[src/rtl/irq_pkg.sv]
// Shared types and widths for the interrupt arbiter.
package irq_pkg;

  typedef enum logic [1:0] {
    StIdle,
    StAssert,
    StWaitAck,
    StGap
  } state_e;

  localparam int unsigned HoldW = 8;
  localparam int unsigned GapW  = 4;

  // Index width, never below one bit so a two-source build still has an id port.
  function automatic int unsigned id_w(input int unsigned n);
    return (n > 2) ? $clog2(n) : 1;
  endfunction

endpackage

[src/rtl/irq_prio_sel.sv]
// Combinational winner picker: first set eligible bit at or after start_i, wrapping.
module irq_prio_sel #(
  parameter int unsigned N_SRC = 4,
  parameter int unsigned IdW   = 2
) (
  input  logic [N_SRC-1:0] eligible_i,
  input  logic [IdW-1:0]   start_i,
  output logic [N_SRC-1:0] grant_o,
  output logic [IdW-1:0]   idx_o
);

  always_comb begin
    int unsigned k;
    logic        found;
    grant_o = '0;
    idx_o   = '0;
    found   = 1'b0;
    k       = 0;
    for (int unsigned i = 0; i < N_SRC; i++) begin
      k = (32'(start_i) + i) % N_SRC;
      if (!found && eligible_i[k]) begin
        found      = 1'b1;
        grant_o[k] = 1'b1;
        idx_o      = IdW'(k);
      end
    end
  end

endmodule

[src/rtl/irq_arbiter.sv]
// Edge-latching interrupt arbiter with minimum hold, ack handshake and forced gap.
// Define IRQ_ARBITER_RR_EN for round-robin selection; default is lowest index wins.
module irq_arbiter
  import irq_pkg::*;
#(
  parameter int unsigned N_SRC       = 4,
  parameter int unsigned HOLD_CYCLES = 63,
  parameter int unsigned GAP_CYCLES  = 2,
  localparam int unsigned IdW        = id_w(N_SRC)
) (
  input  logic             clk,
  input  logic             rst,
  input  logic [N_SRC-1:0] irq_in,
  input  logic [N_SRC-1:0] irq_mask,
  input  logic             irq_ack,
  output logic             irq_out,
  output logic [IdW-1:0]   irq_id,
  output logic [N_SRC-1:0] irq_pending
);

  state_e             state_q, state_d;
  logic               out_q, out_d;
  logic               ack_seen_q, ack_seen_d;
  logic               armed_q;
  logic [IdW-1:0]     id_q, id_d;
  logic [HoldW-1:0]   hold_q, hold_d;
  logic [GapW-1:0]    gap_q, gap_d;
  logic [N_SRC-1:0]   in_q, pending_q, pending_d;
  logic [N_SRC-1:0]   rise, clr, eligible, sel_grant;
  logic [IdW-1:0]     sel_idx, start_idx;

  // armed_q gates the first post-reset cycle so a level already high is not taken as an edge.
  assign rise      = irq_in & ~in_q & {N_SRC{armed_q}};
  assign eligible  = pending_q & ~irq_mask;
  assign pending_d = (pending_q & ~clr) | rise;

`ifdef IRQ_ARBITER_RR_EN
  logic [IdW-1:0] rr_q, rr_d;
  assign start_idx = (rr_q == IdW'(N_SRC - 1)) ? '0 : rr_q + 1'b1;
`else
  assign start_idx = '0;
`endif

  irq_prio_sel #(
    .N_SRC (N_SRC),
    .IdW   (IdW)
  ) u_sel (
    .eligible_i (eligible),
    .start_i    (start_idx),
    .grant_o    (sel_grant),
    .idx_o      (sel_idx)
  );

  always_comb begin
    state_d    = state_q;
    out_d      = out_q;
    ack_seen_d = ack_seen_q;
    id_d       = id_q;
    hold_d     = hold_q;
    gap_d      = gap_q;
    clr        = '0;
`ifdef IRQ_ARBITER_RR_EN
    rr_d       = rr_q;
`endif
    unique case (state_q)
      StIdle: begin
        if (|sel_grant) begin
          state_d    = StAssert;
          out_d      = 1'b1;
          id_d       = sel_idx;
          hold_d     = HoldW'(HOLD_CYCLES - 1);
          ack_seen_d = 1'b0;
`ifdef IRQ_ARBITER_RR_EN
          rr_d       = sel_idx;
`endif
        end
      end
      StAssert: begin
        if (irq_ack) ack_seen_d = 1'b1;
        if (hold_q != '0) begin
          hold_d = hold_q - 1'b1;
        end else if (ack_seen_q || irq_ack) begin
          state_d    = StGap;
          out_d      = 1'b0;
          gap_d      = GapW'(GAP_CYCLES - 1);
          clr        = N_SRC'(1) << id_q;
          ack_seen_d = 1'b0;
        end else begin
          state_d = StWaitAck;
        end
      end
      StWaitAck: begin
        if (irq_ack) begin
          state_d    = StGap;
          out_d      = 1'b0;
          gap_d      = GapW'(GAP_CYCLES - 1);
          clr        = N_SRC'(1) << id_q;
          ack_seen_d = 1'b0;
        end
      end
      StGap: begin
        if (gap_q == '0) state_d = StIdle;
        else             gap_d   = gap_q - 1'b1;
      end
      default: state_d = StIdle;
    endcase
  end

  always_ff @(posedge clk or posedge rst) begin
    if (rst) begin
      state_q    <= StIdle;
      out_q      <= 1'b0;
      ack_seen_q <= 1'b0;
      armed_q    <= 1'b0;
      id_q       <= '0;
      hold_q     <= '0;
      gap_q      <= '0;
      in_q       <= '0;
      pending_q  <= '0;
    end else begin
      state_q    <= state_d;
      out_q      <= out_d;
      ack_seen_q <= ack_seen_d;
      armed_q    <= 1'b1;
      id_q       <= id_d;
      hold_q     <= hold_d;
      gap_q      <= gap_d;
      in_q       <= irq_in;
      pending_q  <= pending_d;
    end
  end

`ifdef IRQ_ARBITER_RR_EN
  always_ff @(posedge clk or posedge rst) begin
    if (rst) rr_q <= '0;
    else     rr_q <= rr_d;
  end
`endif

  assign irq_out     = out_q;
  assign irq_id      = id_q;
  assign irq_pending = pending_q;

endmodule

[config.mk]
export PLATFORM = ihp-sg13g2
export DESIGN_NAME = irq_arbiter
export DESIGN_NICKNAME = d
export VERILOG_FILES = /design/src/rtl/irq_pkg.sv /design/src/rtl/irq_prio_sel.sv /design/src/rtl/irq_arbiter.sv
export SDC_FILE = /design/constraint.sdc
export NUM_CORES = 1
export LEC_CHECK = 0
export ABC_CLOCK_PERIOD_IN_PS = 1650
export BUFFER_PORTS_ARGS = -buffer_cell sg13g2_buf_1
export CAP_MARGIN = 10
export CORE_ASPECT_RATIO = 0.8
export CORE_MARGIN = 20
export CORE_UTILIZATION = 50
export DETAILED_ROUTE_END_ITERATION = 8
export PLACE_DENSITY = 0.71
export SLEW_MARGIN = 20
export SYNTH_ARGS = -nofsm -noshare
export SYNTH_HDL_FRONTEND = slang
export SYNTH_HIERARCHICAL = 1
export SYNTH_SLANG_ARGS = --single-unit
export TNS_END_PERCENT = 10
[constraint.sdc]
create_clock -name clk -period 1.65 [get_ports clk]
set_clock_uncertainty 0.05 [all_clocks]
set_input_delay 0.0825 -clock clk [delete_from_list [all_inputs] [get_ports clk]]
set_output_delay 0.0825 -clock clk [all_outputs]
set_load 0.01 [all_outputs]
## Yosys cells after proc, flatten, opt, wreduce, memory -nomap -nowiden

Index checks and enable logic that the tools add are counted.

| word-level totals | value |
|---|---|
| bits in registers | 27 |
| input port bits | 11 |
| output and inout port bits | 7 |
| word-level logic and storage cells | 88 |

| operators by class | value |
|---|---|
| add/sub/neg operators | 2 |
| equality and inequality tests | 10 |
| shifts and indexed selects | 1 |
| muxes and demuxes | 38 |
| bitwise logic cells | 8 |
| reduce and logical (&&, ||, !) cells | 20 |

Operator list:

| operator | number |
|---|---|
| two-way mux 4 bit | 8 |
| bitwise AND 4 bit | 4 |
| two-way mux 8 bit | 2 |
| one-hot mux 8 bit (2 select lines) | 1 |
| two-way mux 1 bit | 14 |
| two-way mux 2 bit | 7 |
| inequality test 2 bit (second input constant) | 7 |
| inverter 4 bit | 3 |
| one-hot mux 4 bit (3 select lines) | 1 |
| AND reduction 5 bit | 2 |
| one-hot mux 2 bit (4 select lines) | 1 |
| one-hot mux 4 bit (2 select lines) | 1 |
| nonzero test 8 bit | 1 |
| subtractor 8 x 1 -> 8 bit (second input constant) | 1 |
| one-hot mux 1 bit (3 select lines) | 2 |
| AND reduction 3 bit | 2 |
| nonzero test 3 bit | 2 |
| equality test 2 bit (second input constant) | 2 |
| logical NOT 4 bit | 1 |
| bitwise OR 4 bit | 1 |
| AND reduction 4 bit | 1 |
| OR reduction 4 bit | 1 |
| left shift 1 x 2 -> 4 bit (first input constant) | 1 |
| subtractor 4 x 1 -> 4 bit (second input constant) | 1 |
| 8 further kinds | 12 |

## Logic depth before layout (Yosys ltp)

Gate-level depths: netlist of run 1.

| logic depth | value |
|---|---|
| word-level depth | 15 |
| depth in mapped cells | 10 |
| gate-level depth less buffers | 9 |

## Cells and area by module

The synthesis of run 1 kept the hierarchy.

By module, submodules not included:

| module | instances | cells an instance | area each (um^2) | sequential area each (um^2) |
|---|---|---|---|---|
| irq_arbiter | 1 | 142 | 2,481.9 | 1,322.7 |
| irq_prio_sel | 1 | 31 | 326.5 | 0.0 |

## Worst setup path after synthesis of run 1

No wires, ideal clock.

| timing | value |
|---|---|
| path kind | flip-flop to flip-flop |
| start | register pending_q[2] (netlist: irq_pending[2]) |
| end | register hold_q[0] |
| setup time | 0.118 ns |
| arrival time | 1.131 ns |
| required time | 1.482 ns |
| setup slack | 0.350 ns |
| stages on the path, launching flop included | 11 |
| path buffers | 1 |
| clock period less this slack | 1.300 ns |
| path through | dfrbpq_1 > inv_1 > nor2_1 > inv_1 > o21ai_1 > a21oi_1 > or4_1 > and2_1 > buf_4 > nor2_2 > mux2_1 |

| on the way | value |
|---|---|
| cells in the longest elaborated chain, start to end | 9 |
| elaborated cells on any way between the ends | 10 |
| those cells by class | 1 x eq/ne; 3 x mux; 1 x bitwise; 5 x reduce/logical |

RTL lines:

| element | line | source |
|---|---|---|
| start, declared | irq_arbiter.sv:28 | `logic [N_SRC-1:0] in_q, pending_q, pending_d;` |
| start signal, assigned | irq_arbiter.sv:129 | `pending_q <= pending_d;` |
| bitwise AND 4 bit | irq_arbiter.sv:34 | `assign eligible = pending_q & ~irq_mask;` |
| named net eligible[2] | irq_arbiter.sv:29 | `logic [N_SRC-1:0] rise, clr, eligible, sel_grant;` |
| logical AND 1 bit | irq_prio_sel.sv:21 | `if (!found && eligible_i[k]) begin` |
| two-way mux 1 bit | irq_prio_sel.sv:21 |  |
| logical NOT 1 bit | irq_prio_sel.sv:21 |  |
| logical AND 1 bit | irq_prio_sel.sv:21 |  |
| two-way mux 4 bit | irq_prio_sel.sv:21 |  |
| named net sel_grant[3] | irq_arbiter.sv:29 |  |
| OR reduction 4 bit | irq_arbiter.sv:67 | `if (\|sel_grant) begin` |
| inequality test 2 bit (no source line) | -- |  |
| AND reduction 3 bit (no source line) | -- |  |
| end signal, assigned | irq_arbiter.sv:126 | `hold_q <= hold_d;` |
| end, declared | irq_arbiter.sv:26 | `logic [HoldW-1:0] hold_q, hold_d;` |

The timed path passes the listed nets, and every way through them passes these cells.
A chain may end at the register's enable or synchronous reset.

## Worst setup path in the final report of run 1

| timing | value |
|---|---|
| start | register pending_q[2] (netlist: irq_pending[2]) |
| end | register hold_q[6] |

The elaborated chain is that of the path after synthesis.

==> results_dict.tcl, run 1 <==
set metrics [dict create \
    reg2reg_slack_ns 0.14 \
    tightest_slew_ns 0.343 \
    die_h_um 107 \
    synthSimpleGateAreaFrac_pct 22.5 \
    finalWorstSetupSlack_ns 0.144 \
    die_area_mm2 0.0133 \
    cts_buffer_depth 2 \
    cts_resized 0 \
    fmax_mhz 664 \
    synth_compound_area_share_pct 18.5 \
    whs_ns 0.120 \
    cts-buffers-inserted 5 \
    drt_iter0_drc 52 \
    clock_sinks 27 \
    htreeDepth 2 \
    grt_use_metal4_pct 0 \
    grt_pass1_wl_um 7780 \
    grt_max_degree 10 \
    areaGrowthSynthToFinish_pct 9.63 \
    yosysWarnings 4 \
    drive_above_1_share_pct 8.57 \
    yosysSeqAreaShare_pct 47.1 \
    io_pins 18 \
    cellPowerDensity_mw_per_mm2 370 \
    grt_setup_unrepaired "no" \
    syn-instance-count 173 \
    n_antenna_cell 0 \
    max-slew-margin-rel_pct 86.3 \
    viasPerCell 6.14 \
    clk_latency_ns 0.20 \
    ant_nets 0 \
    drv_slew 0 \
    hold_viol_final 0 \
    finalCritPeriodShare_pct 91.3 \
    cpPeakStageDelay_ns 0.26 \
    final_util_pct 57.4 \
    synth.area.top_cells "dfrbpq_1, o21ai_1, nor2_1" \
    num_vias 1290 \
    nets 222 \
    worstPathArrival_ns 1.54 \
    critPathCaptureType "flop" \
    synth_comb_area_leader "simple AND/OR/NAND/NOR gates" \
    synthXorXnorAreaFrac_pct 0.517 \
    hold_class "in -> async" \
    critPathMaxFanout 8 \
    syn-cell-area_mm2 0.00281 \
    synth_cell_types 34 \
    synth-seq-cells 27 \
    grt_pass1_vias 1333 \
    antenna_found_initial 0 \
    tritoncts "done" \
    fillCellCount 303 \
    drt-total-wl_um 4690 \
    cp-start-kind "flop" \
    post-place-ws_ns 0.152 \
    placed_area_mm2 0.00294 \
    synthMuxAreaShare_pct 4.01 \
    synthFlopType "dfrbpq_1" \
    clkTransAtPathRegs_ns 0.05 \
    crit_top_cell "inv_1" \
    worstPathRequired_ns 1.68 \
    overflow 0 \
    period_minus_slack_ns 1.51 \
    remaining_drc_errors 0 \
    io_buffers 17 \
    ctsRootBufferMaster "buf_4" \
    final_area_mm2 0.00308 \
    multiInputGateArea_mm2 0.00128 \
    initial_core_util_pct 52.3 \
    die_w_um 124 \
    crit_slowest_cell "or4_1" \
    grt_util_all_layers_pct 5.13 \
    crit_type "reg -> reg" \
    synth_top_cell_by_area "dfrbpq_1" \
    place_hpwl_um 3580 \
    synth_common_cells "dfrbpq_1, o21ai_1, nor2_1" \
    fin_setup_tns_ns 0 \
    tapCellCount 0 \
    regArea_mm2 0.00132 \
    top_usage_layer "Metal2" \
    ir_worst_vdd_mv 3.46 \
    syn_area_per_cell_um2 16.2 \
    row_count 17 \
    finalSetupViolCount 0 \
    max-cap-violations 0 \
    p_leak_uw 0.154 \
    drv_fanout 0 \
    path_cells "inv_1 -> nor2_1 -> inv_1 -> o21ai_1 -> a21oi_1 -> or4_1 -> and2_1 -> nor3_2 -> or2_1" \
    core_mm2 0.00537 \
    place.gp.congestion 0.513 \
    synth.top_cell.area_share_pct 47.1 \
    synth_most_common_cell "dfrbpq_1" \
    wl_per_cell_um 22.4 \
    status "finished, final reports clean" \
    gr-usage-metal2_pct 14.0 \
    grtUsagemetal3_pct 7.52 \
    drt-pass1-iter-count 4 \
]
[cell type report]
type                    instances  share of cell area [%]
multi-input cells             123                    41.5
clock inverters                 1                   0.177
repair buffers                 26                    7.31
clock buffers                   5                    2.36
inverters                      17                    3.06
tie cells                      11                    2.59
flip-flops and latches         27                    43.0
[critical path: cells and delay by family (launching register included)]
| family | cells | cell delay (ns) |
|---|---|---|
| AOI/OAI and AO/OA | 2 | 0.16 |
| buffers and inverters | 2 | 0.17 |
| DFF | 1 | 0.19 |
| and+or+nand+nor | 5 | 0.83 |
[power breakdown]
part,switching (µW),internal [µW],total [µW]
sequential,1.76,832,833
combinational,35.0,24.8,59.8
clock,132,114,246
total,169,970,1140
[state kept, by name, indices dropped and copies added (netlist names)]
name         flops
ack_seen_q       1
armed_q          1
gap_q            4
hold_q           8
in_q             4
irq_id           2
irq_out          1
irq_pending      4
state_q          2
[routing by layer]
metal	wire length [µm]	vias up
Metal5	0	-
Metal4	93	0
Metal3	2000	25
Metal2	2600	577
Metal1	-	688
[timing repair]
item                                   CTS  global route
setup buffers                            0             0
endpoints found under the hold margin    4             0
hold buffers                             4             0
[through the flow]
step / power (µW) / instances
3_5_place_dp: 896 / 200
3_3_place_gp: 893 / 200
6_report: 1140 / 210
4_1_cts: 1140 / 210
2_1_floorplan: 885 / 182
5_1_grt: 1180 / 210
[final timing paths]
path,from,to,cells after the start
worst max-delay path,irq_pending[2],hold_q[6],9
min in group clk,irq_ack,ack_seen_q,3
max in group asynchronous,rst,hold_q[3],3
worst max register to register,irq_pending[2],hold_q[6],9
worst min register to register,gap_q[3],gap_q[3],2
worst min-delay path,rst,irq_id[0],2
[cells by family (layout without fill, tap and decap cells)]
family                 count (synthesis)  after routing
AND/OR/NAND/NOR                       65             65
AO/OA/AOI/OAI                         51             51
multiplexers                           6              6
other                                  2             11
buffers and inverters                 21             49
XOR/XNOR                               1              1
flip-flops                            27             27
[cell usage in the layout (no fill, tap or decap), drive strengths merged, types with 6 or more instances in the layout]
master	Yosys	final
dfrbpq	27	27
buf	4	27
o21ai	21	21
nor2	21	21
inv	17	18
a21oi	14	14
nand2	10	10
tielo	1	10
a22oi	8	8
mux2	6	6
nor4	6	6
nor2b	6	6
Power figures use the tool's default switching activity.
==> inputs of run 2 (changes only) <==
--- a/config.mk
+++ b/config.mk
@@ -10,9 +10,9 @@
 export CAP_MARGIN = 10
 export CORE_ASPECT_RATIO = 0.8
 export CORE_MARGIN = 20
-export CORE_UTILIZATION = 50
+export CORE_UTILIZATION = 40
 export DETAILED_ROUTE_END_ITERATION = 8
-export PLACE_DENSITY = 0.71
+export PLACE_DENSITY = 0.59
 export SLEW_MARGIN = 20
 export SYNTH_ARGS = -nofsm -noshare
 export SYNTH_HDL_FRONTEND = slang
==> run 2 against run 1 <==
Against the previous run: sequential share of layout area is 0.13 points lower; first-iteration DRC count grew 48%; critical path type unchanged; highest routed layer unchanged; critical path depth unchanged; largest power group unchanged; core utilization decreased by 11 points; via count hardly changed; clock power rose by 3%; design area is 0.29% higher; final cell count increased by 0.48%; count of clock-buffer cells in the layout did not move.
==> results_dict.tcl, run 2 (same netlist as run 1, synthesis figures left out) <==
set metrics [dict create \
    finalCritPeriodShare_pct 91.7 \
    placed_area_mm2 0.00294 \
    r2r_end "hold_q[0]" \
    ant_nets 0 \
    antenna_found_initial 0 \
    clkTransAtPathRegs_ns 0.05 \
    clock_sinks 27 \
    initial_core_util_pct 42.0 \
    power_uw 1150 \
    crit_type "reg -> reg" \
    top_register "hold_q" \
    viasPerCell 6.11 \
    finalSetupViolCount 0 \
    die_h_um 115 \
    grt_max_degree 10 \
    final_util_pct 46.2 \
    p_leak_uw 0.240 \
    critPathCaptureType "flop" \
    place.gp.congestion 0.503 \
    grt_use_metal4_pct 0.259 \
    overflow 0 \
    top_usage_layer "Metal2" \
    io_pins 18 \
    io_buffers 17 \
    ff2ff_path_depth 9 \
    hold_class "in -> reg" \
    remaining_drc_errors 0 \
    reg2reg_slack_ns 0.14 \
    ir_worst_vdd_mv 2.64 \
    largest_reg_flops 8 \
    status "finished, final reports clean" \
    tritoncts "done" \
    fillCellCount 392 \
    num_vias 1289 \
    drv_slew 0 \
    post-cts-setup-buffers 0 \
    drt-total-wl_um 4760 \
    cts_buffer_depth 2 \
    hold_viol_final 0 \
    grtUsagemetal3_pct 7.24 \
    drv_fanout 0 \
    tightest_slew_ns 0.328 \
    worstPathArrival_ns 1.54 \
    nets 223 \
    clk_latency_ns 0.20 \
    areaGrowthSynthToFinish_pct 9.95 \
    mostFrequentLayoutCells "dfrbpq_1, buf_1, o21ai_1" \
    crit_path_end "hold_q[0]" \
    grt_util_all_layers_pct 4.60 \
    drt-pass1-iter-count 4 \
    critPathMaxFanout 8 \
    drt_iter0_drc 77 \
    grt_pass1_vias 1324 \
    wl_per_cell_um 22.6 \
    n_antenna_cell 0 \
    cellPowerDensity_mw_per_mm2 371 \
    cp-start-kind "flop" \
    htreeDepth 2 \
    ctsRootBufferMaster "buf_4" \
    row_count 19 \
    core_mm2 0.00669 \
    worstPathRequired_ns 1.68 \
    fin_setup_tns_ns 0 \
    place_hpwl_um 3770 \
    drive_above_1_share_pct 9.00 \
    crit_start "irq_pending[2]" \
    grt_setup_unrepaired "no" \
    die_w_um 134 \
    final_common_cell "dfrbpq_1" \
    grt_pass1_wl_um 7790 \
    max-cap-violations 0 \
    cts-buffers-inserted 5 \
    tapCellCount 0 \
    die_area_mm2 0.0154 \
    final_area_mm2 0.00309 \
    fmax_mhz 661 \
    period_minus_slack_ns 1.51 \
    reg2reg_from "irq_pending[2]" \
    max-slew-margin-rel_pct 86.9 \
    gr-usage-metal2_pct 11.6 \
]
==> run 2: cell count changes in the layout (fill, tap and decap cells not counted), sizes merged <==
cell	previous run	this run
buf	27	28
==> run 2: cell type report <==
class	count	area [µm²]	share of cell area, %
sequential	27	1320	42.8
clock inverter	1	5.44	0.176
tie	11	79.8	2.59
inverter	17	94.3	3.06
multi-input combinational	123	1280	41.5
timing repair buffer	27	232	7.52
clock buffer	5	72.6	2.35
==> run 2: worst min path at each step <==
stage | from | to | slack [ns] | cells after the start
after global placement | irq_in[0] | in_q[0] | 0.13 | 1
after detailed placement | irq_in[2] | in_q[2] | 0.13 | 1
after floorplan | irq_in[0] | in_q[0] | 0.06 | 0
after global routing | irq_ack | ack_seen_q | 0.11 | 3
after CTS | irq_ack | ack_seen_q | 0.11 | 3
final | irq_ack | ack_seen_q | 0.12 | 3
==> run 2: stage by stage <==
stage	cells	hold WS, ns	setup slack, ns
3_5_place_dp	201	0.132	0.113
3_3_place_gp	201	0.129	0.181
5_1_grt	211	0.114	0.0400
2_1_floorplan	182	0.0647	0.350
6_report	211	0.116	0.136
4_1_cts	211	0.106	0.0838
==> run 2: per-layer routing <==
layer / part of all wire, % / wire length (µm) / vias to the layer above
Metal4: 4.0 / 191 / 0
Metal3: 45 / 2120 / 36
Metal1: - / - / 689
Metal5: 0 / 0 / -
Metal2: 51 / 2450 / 564
==> run 2: what timing repair did <==
item                                    in CTS  in global routing
hold buffers                                 4                  0
endpoints found under the hold margin        4                  0
gates resized for setup                      0                  1
endpoints found under the setup margin       0                  3
==> run 2: critical path, stage by stage (launching register included) <==
cell and delay, ns:
dfrbpq_1 0.19, inv_1 0.04, nor2_1 0.15, inv_1 0.14
o21ai_1 0.08, a21oi_1 0.10, or4_1 0.27, and2_2 0.17
nor2_2 0.09, mux2_1 0.11
==> run 2: where the power goes <==
| part | total (µW) | internal [µW] | switching (µW) |
|---|---|---|---|
| clock network | 253 | 114 | 139 |
| logic | 60.5 | 25.1 | 35.3 |
| registers | 833 | 831 | 1.74 |
==> inputs of run 3 (changes only) <==
--- a/config.mk
+++ b/config.mk
@@ -10,9 +10,9 @@
 export CAP_MARGIN = 10
 export CORE_ASPECT_RATIO = 0.8
 export CORE_MARGIN = 20
-export CORE_UTILIZATION = 40
+export CORE_UTILIZATION = 58
 export DETAILED_ROUTE_END_ITERATION = 8
-export PLACE_DENSITY = 0.59
+export PLACE_DENSITY = 0.81
 export SLEW_MARGIN = 20
 export SYNTH_ARGS = -nofsm -noshare
 export SYNTH_HDL_FRONTEND = slang
==> run 3 against run 2 <==
Against the previous run: core utilization increased by 24 points; setup slack worse by 0.030 ns; hold slack better by 0.050 ns; global-route usage increased by 1.3 points; clock power is essentially flat; combinational power rose by 3.5%; register-to-register slack worse by 0.03 ns; critical path depth unchanged.
==> results_dict.tcl, run 3 (same netlist as run 1, synthesis figures left out) <==
set metrics [dict create \
    areaGrowthSynthToFinish_pct 9.95 \
    reg2reg_from "irq_pending[2]" \
    finalSetupViolCount 0 \
    fillCellCount 204 \
    cts-buffers-inserted 5 \
    period_minus_slack_ns 1.54 \
    drt_iter0_drc 143 \
    drt-pass1-iter-count 4 \
    largest_reg_flops 8 \
    grt_util_all_layers_pct 5.90 \
    die_area_mm2 0.0120 \
    antenna_found_initial 0 \
    overflow 0 \
    grt_setup_unrepaired "no" \
    crit_type "reg -> reg" \
    drt-total-wl_um 4990 \
    tritoncts "done" \
    reg2reg_slack_ns 0.11 \
    critPathCaptureType "flop" \
    row_count 15 \
    core_mm2 0.00438 \
    wl_per_cell_um 23.6 \
    whs_path_depth 3 \
    tightest_slew_ns 0.321 \
    io_pins 18 \
    num_vias 1379 \
    n_antenna_cell 0 \
    hold_class "in -> reg" \
    worstPathArrival_ns 1.56 \
    nets 223 \
    seqPwrFrac_pct 72.6 \
    die_w_um 118 \
    post-cts-setup-buffers 0 \
    max-cap-violations 0 \
    ant_nets 0 \
    switching_share_pct 15.4 \
    worstPathRequired_ns 1.67 \
    max-slew-margin-rel_pct 87.2 \
    ff2ff_path_depth 9 \
    drv_fanout 0 \
    final_util_pct 70.5 \
    place.gp.congestion 0.491 \
    hold_path_end "ack_seen_q" \
    critPathMaxFanout 8 \
    hold_viol_final 0 \
    p_leak_uw 0.0975 \
    drv_slew 0 \
    ir_worst_vdd_mv 9.03 \
    place_hpwl_um 3780 \
    fin_setup_tns_ns 0 \
    initial_core_util_pct 64.1 \
    finalCritPeriodShare_pct 93.6 \
    r2r_end "hold_q[2]" \
    grt_pass1_vias 1337 \
    tapCellCount 0 \
    p_clk_share_pct 21.9 \
    min-delay-start "irq_ack" \
    grt_max_degree 10 \
    io_buffers 17 \
    clk_latency_ns 0.20 \
    cts_buffer_depth 2 \
    top_register "hold_q" \
    ctsRootBufferMaster "buf_4" \
    p_comb_share_pct 5.5 \
    mostFrequentLayoutCells "dfrbpq_1, buf_1, o21ai_1" \
    clock_sinks 27 \
    remaining_drc_errors 0 \
    drive_above_1_share_pct 9.00 \
    cp-start-kind "flop" \
    htreeDepth 2 \
    die_h_um 102 \
    clkTransAtPathRegs_ns 0.05 \
    status "finished, final reports clean" \
    whs_ns 0.166 \
    internal_power_uw 970 \
    fmax_mhz 648 \
    viasPerCell 6.54 \
    grt_pass1_wl_um 8110 \
    final_common_cell "dfrbpq_1" \
    cellPowerDensity_mw_per_mm2 371 \
    switching_power_uw 176 \
]
run 3: cell counts in the layout (fill, tap and decap cells not counted):
No cell type changed its count.
run 3: power by group through the flow:
stage,clock (µW),combinational [µW],sequential (µW)
after global placement,0,50.6,843
after CTS,257,60.2,833
after global routing,278,70.0,832
after detailed placement,0,53.4,843
after floorplan,0,42.0,843
final,252,62.6,833
run 3: timing repair:
| item | CTS | global route |
|---|---|---|
| gates resized for setup | 0 | 1 |
| setup endpoints to repair | 0 | 3 |
| hold buffers | 4 | 0 |
| hold endpoints to repair | 4 | 0 |
run 3: layout make-up:
class	instances	area, µm²	area share [%]
Clock buffer	5	72.6	2.35
Clock inverter	1	5.44	0.176
Inverter	17	94.3	3.06
Multi-Input combinational cell	123	1280	41.5
Sequential cell	27	1320	42.8
Tie cell	11	79.8	2.59
Timing Repair Buffer	27	232	7.52
run 3: worst max path at each step:
| stage | start | to | slack (ns) | cells past startpoint |
|---|---|---|---|---|
| after global placement | irq_pending[2] | hold_q[1] | 0.22 | 9 |
| after CTS | irq_pending[2] | hold_q[2] | 0.09 | 9 |
| after global routing | irq_pending[2] | hold_q[2] | 0.02 | 9 |
| final | irq_pending[2] | hold_q[2] | 0.11 | 9 |
| after detailed placement | irq_pending[2] | hold_q[2] | 0.12 | 9 |
| after floorplan | irq_pending[2] | hold_q[0] | 0.35 | 10 |
run 3: layer usage:
layer | GRT usage [%] | vias up | wire length [µm]
Metal3 | 8.37 | 57 | 2000
Metal1 | - | 686 | -
Metal4 | 0.117 | 0 | 303
Metal5 | 0 | - | 0
Metal2 | 16.1 | 636 | 2690
run 3: critical path, stage by stage, from the launching register on:
cell and delay, ns:
dfrbpq_1 0.18, inv_1 0.05, nor2_1 0.16, inv_1 0.14
o21ai_1 0.07, a21oi_1 0.08, or4_1 0.29, and2_2 0.18
o21ai_1 0.12, o21ai_1 0.09
run 3: through the flow:
stage	cells	worst slack (ns)	total power (µW)	cell area, µm²
floorplan	182	0.350	885	2870
global placement	201	0.222	894	2940
detailed placement	201	0.118	897	2940
CTS	211	0.0890	1150	3090
global route	211	0.0174	1180	3090
finish	211	0.106	1150	3090
